**config.mk**
```make
export PLATFORM = ihp-sg13g2
export DESIGN_NAME = leaf_delta_decode
export DESIGN_NICKNAME = d
export VERILOG_FILES = /design/src/rtl/leaf_delta_decode.sv
export SDC_FILE = /design/constraint.sdc
export NUM_CORES = 1
export LEC_CHECK = 0
export BUFFER_PORTS_ARGS = -buffer_cell sg13g2_buf_1
export CAP_MARGIN = 20
export CORE_MARGIN = 20
export CORE_UTILIZATION = 58
export CTS_BUF_LIST = sg13g2_buf_4 sg13g2_buf_8
export DETAILED_ROUTE_END_ITERATION = 8
export HOLD_SLACK_MARGIN = 0.08
export PLACE_DENSITY = 0.93
export SETUP_SLACK_MARGIN = 0.3
export SLEW_MARGIN = 5
export SYNTH_ARGS = -nofsm -noshare
export SYNTH_HDL_FRONTEND = slang
export SYNTH_SLANG_ARGS = --single-unit
```
**constraint.sdc**
```tcl
create_clock -name clk -period 1.95 [get_ports clk]
set_input_delay 0.39 -clock clk [delete_from_list [all_inputs] [get_ports clk]]
set_output_delay 0.39 -clock clk [all_outputs]
set_load 0.01 [all_outputs]
```
**src/rtl/leaf_delta_decode.sv**
```systemverilog
// Snapshot-differencing decoder for the leaf_delta accumulator readback stream.
// Define LEAF_DELTA_DECODE_SKID_EN to add a 2-entry skid buffer with a registered in_ready.
module leaf_delta_decode #(
  parameter int WIDTH = 16,
  parameter int CNT_W = 8
) (
  input  logic             clk,
  input  logic             rst_n,
  input  logic             in_valid,
  output logic             in_ready,
  input  logic [WIDTH-1:0] in_acc,
  input  logic             in_last,
  output logic             out_valid,
  input  logic             out_ready,
  output logic [WIDTH-1:0] out_delta,
  output logic [1:0]       out_a_hi,
  output logic [1:0]       out_b_lo,
  output logic             out_first,
  output logic             out_last,
  output logic [CNT_W-1:0] out_idx
);

  localparam int BEAT_W = WIDTH + 2 + CNT_W;

  typedef enum logic {
    FIRST = 1'b0,
    MID   = 1'b1
  } state_t;

  state_t             state;
  state_t             state_next;
  logic [WIDTH-1:0]   prev;
  logic [CNT_W-1:0]   idx;
  logic [CNT_W-1:0]   idx_next;
  logic [CNT_W-1:0]   beat_idx;
  logic               beat_first;
  logic               accept;
  logic [WIDTH-1:0]   beat_delta;
  logic [BEAT_W-1:0]  beat;
  logic [BEAT_W-1:0]  head;

  assign accept     = in_valid && in_ready;
  assign beat_delta = in_acc - prev;
  assign beat       = {beat_delta, beat_first, in_last, beat_idx};

  always_comb begin
    state_next = state;
    beat_first = 1'b0;
    beat_idx   = idx;
    case (state)
      FIRST: begin
        beat_first = 1'b1;
        beat_idx   = '0;
        if (accept && !in_last) state_next = MID;
      end
      MID: begin
        if (accept && in_last) state_next = FIRST;
      end
      default: state_next = FIRST;
    endcase
  end

  // idx always holds the tag the next beat would get; it saturates instead of wrapping.
  always_comb begin
    idx_next = idx;
    if (accept) begin
      if (in_last) begin
        idx_next = '0;
      end else if (beat_idx == {CNT_W{1'b1}}) begin
        idx_next = beat_idx;
      end else begin
        idx_next = beat_idx + 1'b1;
      end
    end
  end

  always_ff @(posedge clk or negedge rst_n) begin
    if (!rst_n) begin
      state <= FIRST;
      idx   <= '0;
      prev  <= '0;
    end else begin
      state <= state_next;
      idx   <= idx_next;
      if (accept) begin
        prev <= in_last ? '0 : in_acc;
      end
    end
  end

`ifdef LEAF_DELTA_DECODE_SKID_EN
  logic [BEAT_W-1:0] ent0;
  logic [BEAT_W-1:0] ent1;
  logic [1:0]        count;
  logic [1:0]        count_next;
  logic              ready_q;
  logic              pop;

  assign out_valid = (count != 2'd0);
  assign pop       = out_valid && out_ready;
  assign in_ready  = ready_q;
  assign head      = ent0;

  always_comb begin
    count_next = count;
    case ({accept, pop})
      2'b10:   count_next = count + 2'd1;
      2'b01:   count_next = count - 2'd1;
      default: count_next = count;
    endcase
  end

  // ent0 is the head seen by the sink; ent1 only fills while the head is stalled.
  always_ff @(posedge clk or negedge rst_n) begin
    if (!rst_n) begin
      ent0    <= '0;
      ent1    <= '0;
      count   <= 2'd0;
      ready_q <= 1'b0;
    end else begin
      count   <= count_next;
      ready_q <= (count_next < 2'd2);
      if (pop) begin
        if (accept) begin
          if (count == 2'd2) begin
            ent0 <= ent1;
            ent1 <= beat;
          end else begin
            ent0 <= beat;
          end
        end else begin
          ent0 <= ent1;
        end
      end else if (accept) begin
        if (count == 2'd0) begin
          ent0 <= beat;
        end else begin
          ent1 <= beat;
        end
      end
    end
  end
`else
  logic [BEAT_W-1:0] out_q;
  logic              valid_q;
  logic              ready_en;

  // ready_en keeps in_ready low through the cycle in which reset releases.
  assign in_ready  = ready_en && (!valid_q || out_ready);
  assign out_valid = valid_q;
  assign head      = out_q;

  always_ff @(posedge clk or negedge rst_n) begin
    if (!rst_n) begin
      out_q    <= '0;
      valid_q  <= 1'b0;
      ready_en <= 1'b0;
    end else begin
      ready_en <= 1'b1;
      valid_q  <= accept || (valid_q && !out_ready);
      if (accept) begin
        out_q <= beat;
      end
    end
  end
`endif

  assign {out_delta, out_first, out_last, out_idx} = head;
  assign out_a_hi = out_delta[WIDTH-1:WIDTH-2];
  assign out_b_lo = out_delta[1:0];

endmodule

```
==> results.md, run 1 <==
* number of detailed-route iterations in the first pass: 4
* via count of the first global-routing pass: 2687
* switching power as a share of total power: 22.9%
* Total Nets Final: 484
* pre-CTS worst setup slack: -0.0357 ns
* Worst R2R Path Depth: 11
* Tightest Pin Transition: 0.237 ns
* data arrival at the endpoint of the critical path: 1.87 ns
* top_reg_cell synth: sg13g2_dfrbpq_1
* antenna violations before repair: 0
* maximum operating frequency: 569 MHz
* internal power: 2.14 mW
* post-synth top area share: 47.5%
* IO Port Bufs: 52
* cells after synthesis: 361
* per-cell via count in the routed design: 6.15
* proportion of synthesized chip area in sequential cells: 47.5%
* total congestion overflow after global routing: 0
* number of failing setup endpoints in the final timing report: 0
* hold endpoint: head[23]
* num ports: 53
* overall track demand over capacity in global routing: 7.64%
* sum of Metal4 wire segment lengths after detailed routing: 642 um
* crit path max fanout: 4
* diode insertion count for antenna repair: 0
* part of the power in combinational logic: 20.8%
* Max Slew Vio Count: 0
* clock share of power: 14.5%
* Max Cap Viol: 0
* reg-to-reg startpoint: prev[0]
* classification of the worst setup path: primary input to flop
* CTS Root Cell: sg13g2_buf_4
* cell count of the worst hold path: 2
* maximum clock path buffer count: 2
* Synth cell types: 31
* Seq cells post-synth: 53
* routed wire length per instance: 23.2 um
* share of the clock period used by the worst path after layout: 90.1%
* leading cell types by total area after synthesis: sg13g2_dfrbpq_1, sg13g2_o21ai_1, sg13g2_nand2_1
* first-pass GRT wire length: 16800 um
* clock buffers created by TritonCTS: 9
* die area: 0.0188 mm2
* routed length on Metal3: 4280 um
* Slew Limit Headroom: 90.6%
* total of warnings raised by yosys: 1
* Cells after DPL: 430
* Design Power: 2.78 mW
* switching power total: 0.638 mW
* routed length on Metal2: 5810 um
* Starting DRT DRC Count: 190
* Layout Skew: 0.00464 ns
* outcome: finished clean
* library cell with the largest summed area after synthesis: sg13g2_dfrbpq_1
* fraction of the core area covered by cells at the end of the flow: 73.2%
* path type of the worst min-delay path: flop to flop
* vias post-DR: 2852
* flop-to-flop setup slack: 0.25 ns
* largest net degree at the start of global routing: 9
* Peak supply drop: 5.43 mV
* Worst Min Path Start: head[23]
* half-perimeter wire length after detailed placement: 8100 um
* vertical die dimension: 137 um
* capture instance of the worst register-to-register path: head[18]
* Chip Width: 137 um
* Syn Nets: 382
* total power per unit cell area: 434 mW/mm2
* number of cell rows: 24
* post-synth design cell area: 0.00547 mm2
* endpoint type of the worst setup path: flop
* Mapped Avg Cell Area: 15.1 um2
* Final min period: 1.76 ns
* post-route DRC violation count: 0
* number of nets with antenna violations after routing: 0
* leading cell type by number of instances after synthesis: sg13g2_o21ai_1
* proportion of layout cells with a drive suffix above 1: 7.76%
* Core Region: 0.00875 mm2
* register clock-pin slew on the reported worst setup and hold paths: 0.05 ns
* number of inserted filler cells in the final layout: 398
* H-tree levels: 3
* hold buffer count at cts: 0
* Detailed Route WL: 10800 um
* gp weighted congestion: 0.513
* number of hold violations in the final report: 0
* growth of design area from synthesis to finish: 17.2%
* Leakage Power: 183 nW
* max-fanout violation count: 0
* clock latency at the later pin of the worst-skew pair: 0.23 ns
* clock tree from TritonCTS: done
* type of element launching the critical path: primary input
* number of tap instances: 0
* initial core utilization: 62.5%
* most frequent cells after synthesis: sg13g2_o21ai_1, sg13g2_dfrbpq_1, sg13g2_nand2_1
* clk sink count: 53
* final sum of negative setup slack: 0 ns
* Non-Filler Instances: 464
* sequential share of power: 64.6%
* setup repair after global routing missed its margin: true
* Crit path required time: 2.07 ns
* setup slack of the critical path after layout: 0.192 ns
## cell families (layout without fill, tap and decap cells)
kind of cell / count (synthesis) / in the layout / synth area share [%]
AOI/OAI and AO/OA: 87 / 87 / 15.4
xor gates and xnor gates: 25 / 25 / 6.64
buffers and inverters: 42 / 145 / 4.78
DFF: 53 / 53 / 47.5
muxes: 4 / 4 / 1.33
other: 1 / 1 / 0.133
and+or+nand+nor: 149 / 149 / 24.3
## registers in the layout, indices dropped and copies added, names as in the netlist
name	cells
state	1
head	26
ready_en	1
out_valid	1
idx	8
prev	16
## power groups by stage
stage / Combinational (mW) / Sequential [mW] / Clock (mW)
after global placement: 0.522 / 1.81 / 0
after floorplan: 0.326 / 1.82 / 0
after global routing: 0.644 / 1.81 / 0.460
final: 0.580 / 1.80 / 0.404
after detailed placement: 0.540 / 1.82 / 0
after CTS: 0.561 / 1.79 / 0.417
## final cells by class
class | instances | area, um2 | area share (%)
clock buffers | 9 | 131 | 2.04
clock inverters | 3 | 16.3 | 0.255
inverters | 24 | 132 | 2.07
multi-input cells | 265 | 2670 | 41.7
flip-flops and latches | 53 | 2600 | 40.6
tie cells | 1 | 7.26 | 0.113
repair buffers | 109 | 846 | 13.2
## layer usage
metal	vias to the layer above	share of wire [%]	track usage, %
Metal1	1463	-	-
Metal2	1269	54	21.0
Metal3	118	40	10.7
Metal4	2	6.0	0.196
Metal5	-	0.32	0
## cell usage in the layout (no fill, tap or decap), drive strengths merged
| master | count |
|---|---|
| a21o | 6 |
| a21oi | 20 |
| a221oi | 3 |
| a22oi | 4 |
| and2 | 6 |
| and3 | 2 |
| buf | 118 |
| dfrbpq | 53 |
| inv | 27 |
| mux2 | 4 |
| nand2 | 42 |
| nand2b | 19 |
| nand3 | 13 |
| nand3b | 11 |
| nand4 | 4 |
| nor2 | 18 |
| nor2b | 14 |
| nor3 | 11 |
| nor4 | 2 |
| o21ai | 54 |
| or2 | 4 |
| or3 | 1 |
| or4 | 2 |
| tiehi | 1 |
| xnor2 | 20 |
| xor2 | 5 |
## metrics by stage
step,instance area [um2],hold slack [ns]
floorplan,5470,0.270
global placement,5970,0.271
detailed placement,5970,0.274
CTS,6270,0.290
global route,6400,0.302
finish,6400,0.284
## critical path: stages
cell and delay (ns):
sg13g2_buf_16 0.06, sg13g2_nand2b_2 0.10, sg13g2_a221oi_1 0.19, sg13g2_or4_2 0.17, sg13g2_and3_2 0.17, sg13g2_o21ai_1 0.10
sg13g2_a221oi_1 0.24, sg13g2_buf_1 0.13, sg13g2_o21ai_1 0.06, sg13g2_o21ai_1 0.06, sg13g2_xor2_1 0.14, sg13g2_o21ai_1 0.06
## worst max path at each step
stage | end | from | slack (ns)
2_1_floorplan | head[19] | in_acc[0] | 0.23
3_3_place_gp | head[25] | in_acc[6] | 0.06
3_5_place_dp | head[25] | in_acc[5] | -0.04
4_1_cts | head[18] | in_acc[0] | 0.28
5_1_grt | head[18] | in_acc[0] | 0.16
6_report | head[18] | in_acc[0] | 0.19
## repair_timing
action | CTS | global route
pin swaps | 10 | 21
setup endpoints to repair | 4 | 14
gates resized for setup | 9 | 13
setup buffers | 10 | 12
Note: power is estimated with default switching activity, not from simulation.
==> inputs of run 2 (changes only) <==
--- a/config.mk
+++ b/config.mk
@@ -11,6 +11,7 @@
 export CORE_UTILIZATION = 58
 export CTS_BUF_LIST = sg13g2_buf_4 sg13g2_buf_8
 export DETAILED_ROUTE_END_ITERATION = 8
+export GPL_TIMING_DRIVEN = 0
 export HOLD_SLACK_MARGIN = 0.08
 export PLACE_DENSITY = 0.93
 export SETUP_SLACK_MARGIN = 0.3
==> results.md, run 2 (synthesis results as in run 1) <==
* outcome: finished clean
* antenna violations before repair: 0
* max reg flops: 26
* gp weighted congestion: 0.507
* worst path buffer plus inverter count: 4
* share of the clock period used by the worst path after layout: 90.0%
* type of element launching the critical path: primary input
* Chip Width: 137 um
* global routing usage on Metal4: 0%
* half-perimeter wire length after detailed placement: 8870 um
* Core Region: 0.00875 mm2
* per-cell via count in the routed design: 6.13
* register clock-pin slew on the reported worst setup and hold paths: 0.05 ns
* clock tree from TritonCTS: done
* Slew Limit Headroom: 89.0%
* IO Port Bufs: 52
* Starting DRT DRC Count: 234
* number of hold violations in the final report: 0
* delay contributed by the slowest stage of the critical path: 0.25 ns
* path type of the worst min-delay path: flop to flop
* max-fanout violation count: 0
* cells traversed along the worst timing path: buf_2 > nor2b_2 > nor3_2 > or4_2 > buf_1 > buf_1 > a21oi_2 > nor4_2 > o21ai_1 > buf_2 > nand3_1 > a21oi_2 > xnor2_1 > o21ai_1
* vertical die dimension: 137 um
* maximum operating frequency: 570 MHz
* Detailed Route WL: 11700 um
* final worst hold slack: 0.289 ns
* crit path max fanout: 4
* largest net degree at the start of global routing: 9
* data arrival at the endpoint of the critical path: 1.86 ns
* Tightest Pin Transition: 0.275 ns
* GR peak layer: Metal2
* area of combinational cells with multiple inputs: 0.00270 mm2
* post-route DRC violation count: 0
* Layout Skew: 0.00546 ns
* Metal3 Resource Use GR: 12.2%
* clk sink count: 53
* vias post-DR: 2852
* CP top delay family: simple AND/OR/NAND/NOR gates
* diode insertion count for antenna repair: 0
* sequential share of power: 64.1%
* number of failing setup endpoints in the final timing report: 0
* Leakage Power: 178 nW
* most frequent standard cell in the layout excluding fill and tap cells: sg13g2_buf_1
* final sum of negative setup slack: 0 ns
* num ports: 53
* growth of design area from synthesis to finish: 17.7%
* number of tap instances: 0
* CTS Root Cell: sg13g2_buf_4
* internal power: 2.15 mW
* classification of the worst setup path: primary input to flop
* part of the power in combinational logic: 21.3%
* Peak supply drop: 3.84 mV
* clock buffers created by TritonCTS: 9
* number of cell rows: 24
* Total Nets Final: 485
* number of detailed-route iterations in the first pass: 4
* routed wire length per instance: 25.1 um
* Max Slew Vio Count: 0
* die area: 0.0188 mm2
* first-pass GRT wire length: 18100 um
* Crit path required time: 2.06 ns
* most frequent cells in the layout: sg13g2_buf_1, sg13g2_o21ai_1, sg13g2_dfrbpq_1
* initial core utilization: 62.5%
* overall track demand over capacity in global routing: 8.38%
* proportion of layout cells with a drive suffix above 1: 8.60%
* switching power as a share of total power: 23.3%
* switching power total: 0.654 mW
* number of nets with antenna violations after routing: 0
* Max Cap Viol: 0
* number of inserted filler cells in the final layout: 412
* Metal2 Track Usage GR: 22.6%
* Final min period: 1.75 ns
* endpoint type of the worst setup path: flop
* maximum clock path buffer count: 2
* area used by sequential logic in the layout: 0.00260 mm2
* H-tree levels: 3
* Critical Path Slowest Stage Cell: sg13g2_or4_2
* via count of the first global-routing pass: 2801
* total power per unit cell area: 435 mW/mm2
* clock latency at the later pin of the worst-skew pair: 0.24 ns
* setup repair after global routing missed its margin: true
* clock share of power: 14.6%
* total congestion overflow after global routing: 0
## run 2: power by group through the flow
| stage | registers (mW) | logic, mW | clock network (mW) |
|---|---|---|---|
| 2_1_floorplan | 1.82 | 0.326 | 0 |
| 3_3_place_gp | 1.81 | 0.520 | 0 |
| 3_5_place_dp | 1.82 | 0.554 | 0 |
| 4_1_cts | 1.80 | 0.575 | 0.416 |
| 5_1_grt | 1.81 | 0.659 | 0.458 |
| 6_report | 1.80 | 0.596 | 0.409 |
## run 2: per-layer routing
metal | share of wire (%) | wire length (um)
Metal2 | 54 | 6360
Metal3 | 42 | 4850
Metal4 | 3.9 | 456
Metal5 | 0.069 | 8
## run 2: what timing repair did
action / 4_1_cts / 5_1_grt
pin swaps: 6 / 13
endpoints found under the setup margin: 6 / 18
setup buffers: 9 / 8
resized for setup: 10 / 14
hold buffers: 0 / 0
## run 2: tightest hold or removal path: cells and delay by family, from the launching register on
kind	cells	cell delay [ns]
AO/OA/AOI/OAI	1	0.04
flip-flops	1	0.18
AND/OR/NAND/NOR	1	0.03
## run 2: path summary, 6_finish.rpt
kind	startpoint	end	slack [ns]	cells past startpoint
max	in_acc[2]	head[23]	0.20	14
min	head[23]	head[23]	0.29	2
max in group asynchronous	rst_n	head[5]	0.79	5
max reg2reg	prev[0]	head[23]	0.26	13
min in group asynchronous	rst_n	state	0.58	3
min reg2reg	head[23]	head[23]	0.29	2
## run 2: stage by stage
stage | area, um2 | worst slack (ns) | instances | power, mW | util, %
finish | 6440 | 0.195 | 465 | 2.80 | 73.5
global route | 6440 | 0.113 | 465 | 2.93 | 73.5
CTS | 6310 | 0.253 | 457 | 2.79 | 72.1
detailed placement | 6010 | -0.0836 | 436 | 2.37 | 68.7
global placement | 5840 | -0.0310 | 413 | 2.33 | 66.8
floorplan | 5470 | 0.228 | 361 | 2.15 | -
## run 2: final cells by class
class,instances,share of cell area [%]
Inverter,24,2.06
Multi-Input combinational cell,265,41.9
Clock buffer,9,2.03
Clock inverter,3,0.254
Sequential cell,53,40.4
Buffer,18,2.03
Timing Repair Buffer,92,11.2
Tie cell,1,0.113
==> inputs of run 3 (changes only) <==
--- a/config.mk
+++ b/config.mk
@@ -5,7 +5,7 @@
 export SDC_FILE = /design/constraint.sdc
 export NUM_CORES = 1
 export LEC_CHECK = 0
-export BUFFER_PORTS_ARGS = -buffer_cell sg13g2_buf_1
+export BUFFER_PORTS_ARGS = -buffer_cell sg13g2_buf_2
 export CAP_MARGIN = 20
 export CORE_MARGIN = 20
 export CORE_UTILIZATION = 58
==> results.md, run 3 (synthesis results as in run 1) <==
* half-perimeter wire length after detailed placement: 9060 um
* setup repair after global routing missed its margin: true
* path type of the worst min-delay path: flop to flop
* Worst Min Path Start: head[21]
* Max Cap Viol: 0
* Detailed Route WL: 12100 um
* reg-to-reg startpoint: prev[0]
* clock latency at the later pin of the worst-skew pair: 0.23 ns
* clock share of power: 14.2%
* Starting DRT DRC Count: 262
* IO Port Bufs: 52
* switching power total: 0.657 mW
* switching power as a share of total power: 23.0%
* antenna violations before repair: 0
* classification of the worst setup path: primary input to flop
* Critical Path Slowest Stage Cell: sg13g2_a221oi_1
* Worst R2R Path Depth: 10
* part of the power in combinational logic: 22.5%
* data arrival at the endpoint of the critical path: 1.85 ns
* final sum of negative setup slack: 0 ns
* outcome: finished clean
* internal power: 2.19 mW
* max reg flops: 26
* proportion of layout cells with a drive suffix above 1: 17.5%
* number of cell rows: 24
* Worst path depth: 11
* Tightest Pin Transition: 0.247 ns
* CP top delay family: simple AND/OR/NAND/NOR gates
* total power per unit cell area: 429 mW/mm2
* Chip Width: 137 um
* gp weighted congestion: 0.505
* Total Nets Final: 505
* CTS Root Cell: sg13g2_buf_4
* initial core utilization: 62.5%
* clk sink count: 53
* sequential share of power: 63.3%
* H-tree levels: 3
* hold buffer count at cts: 0
* capture instance of the worst register-to-register path: head[19]
* most frequent cells in the layout: sg13g2_buf_1, sg13g2_o21ai_1, sg13g2_buf_2
* number of hold violations in the final report: 0
* post-route DRC violation count: 0
* critical path's most frequent cell: sg13g2_a221oi_1
* number of tap instances: 0
* max-fanout violation count: 0
* overall track demand over capacity in global routing: 8.54%
* diode insertion count for antenna repair: 0
* Cell Area, Placed: 0.00611 mm2
* type of element launching the critical path: primary input
* clock buffers created by TritonCTS: 9
* number of nets with antenna violations after routing: 0
* Slew Limit Headroom: 90.2%
* Crit path required time: 2.06 ns
* Core Region: 0.00875 mm2
* growth of design area from synthesis to finish: 21.6%
* via count of the first global-routing pass: 2805
* worst path buffer plus inverter count: 1
* die area: 0.0188 mm2
* fraction of the core area covered by cells at the end of the flow: 75.9%
* worst setup path endpoint: head[19]
* total congestion overflow after global routing: 0
* Max Slew Vio Count: 0
* per-cell via count in the routed design: 6.35
* crit path max fanout: 3
* share of the clock period used by the worst path after layout: 89.3%
* largest net degree at the start of global routing: 9
* delay contributed by the slowest stage of the critical path: 0.24 ns
* clock tree from TritonCTS: done
* maximum operating frequency: 574 MHz
* beginning of the critical path: in_acc[0]
* endpoint type of the worst setup path: flop
* Peak supply drop: 4.78 mV
* final instance area: 0.00665 mm2
* number of failing setup endpoints in the final timing report: 0
* Leakage Power: 172 nW
* most frequent standard cell in the layout excluding fill and tap cells: sg13g2_buf_1
* cells traversed along the worst timing path: buf_16 > nand2b_2 > a221oi_1 > or4_2 > and3_2 > o21ai_1 > a221oi_1 > nor2_1 > a221oi_1 > nor3_1 > nand3b_1
* flop-to-flop setup slack: 0.26 ns
* vertical die dimension: 137 um
* final worst hold slack: 0.288 ns
* vias post-DR: 3081
* register clock-pin slew on the reported worst setup and hold paths: 0.05 ns
* num ports: 53
* number of detailed-route iterations in the first pass: 4
* routed wire length per instance: 25.0 um
* first-pass GRT wire length: 18500 um
* Layout Skew: 0.00601 ns
* Final min period: 1.74 ns
* maximum clock path buffer count: 2
run 3: changes by cell type in the layout (fill, tap and decap cells not counted), moves of 3 or more:
cell and change:
sg13g2_buf_2 +48, sg13g2_dfrbpq_2 +3, sg13g2_dfrbpq_1 -3, sg13g2_buf_1 -28
run 3: worst min path at each step:
stage	endpoint	depth (start not counted)
2_1_floorplan	idx[3]	2
3_3_place_gp	head[12]	2
3_5_place_dp	head[23]	2
4_1_cts	head[23]	2
5_1_grt	head[23]	2
6_report	head[21]	2
run 3: power groups by stage:
| stage | sequential (mW) | clock [mW] | combinational [mW] |
|---|---|---|---|
| after global routing | 1.82 | 0.453 | 0.708 |
| after global placement | 1.81 | 0 | 0.553 |
| after floorplan | 1.82 | 0 | 0.326 |
| after CTS | 1.80 | 0.416 | 0.613 |
| final | 1.80 | 0.405 | 0.642 |
| after detailed placement | 1.82 | 0 | 0.590 |
run 3: metrics by stage:
stage | setup WS [ns] | power, mW | cells
6_report | 0.208 | 2.85 | 485
5_1_grt | 0.100 | 2.98 | 485
4_1_cts | 0.270 | 2.83 | 461
3_5_place_dp | -0.128 | 2.41 | 436
3_3_place_gp | -0.0366 | 2.36 | 413
2_1_floorplan | 0.228 | 2.15 | 361
run 3: layout make-up:
| cell class | instances | area [um2] |
|---|---|---|
| inverters | 24 | 131 |
| fillers | 381 | 2110 |
| plain buffers | 18 | 131 |
| tie cells | 1 | 7.26 |
| repair buffers | 112 | 956 |
| clock buffers | 9 | 131 |
| flip-flops and latches | 53 | 2600 |
| multi-input cells | 265 | 2670 |
| clock inverters | 3 | 16.3 |
run 3: timing repair:
item                       CTS  global route
resized for setup            7            13
pin swaps                    7            18
setup buffers               13            24
setup endpoints to repair    6            15
run 3: routing by layer:
layer   routed length [um]  global-route usage, %  vias up
Metal4                1020                  0.269        4
Metal2                6110                   23.1     1404
Metal1                   -                      -     1505
Metal3                4920                   12.2      168
Metal5                  75                      0        -
run 3: worst reg2reg max path, stage by stage, from the launching register on:
cell	delay, ns
sg13g2_dfrbpq_1	0.21
sg13g2_nand2b_2	0.08
sg13g2_a221oi_1	0.19
sg13g2_or4_2	0.16
sg13g2_and3_2	0.16
sg13g2_o21ai_1	0.09
sg13g2_a221oi_1	0.24
sg13g2_nor2_1	0.11
sg13g2_a221oi_1	0.16
sg13g2_nor3_1	0.08
sg13g2_nand3b_1	0.11
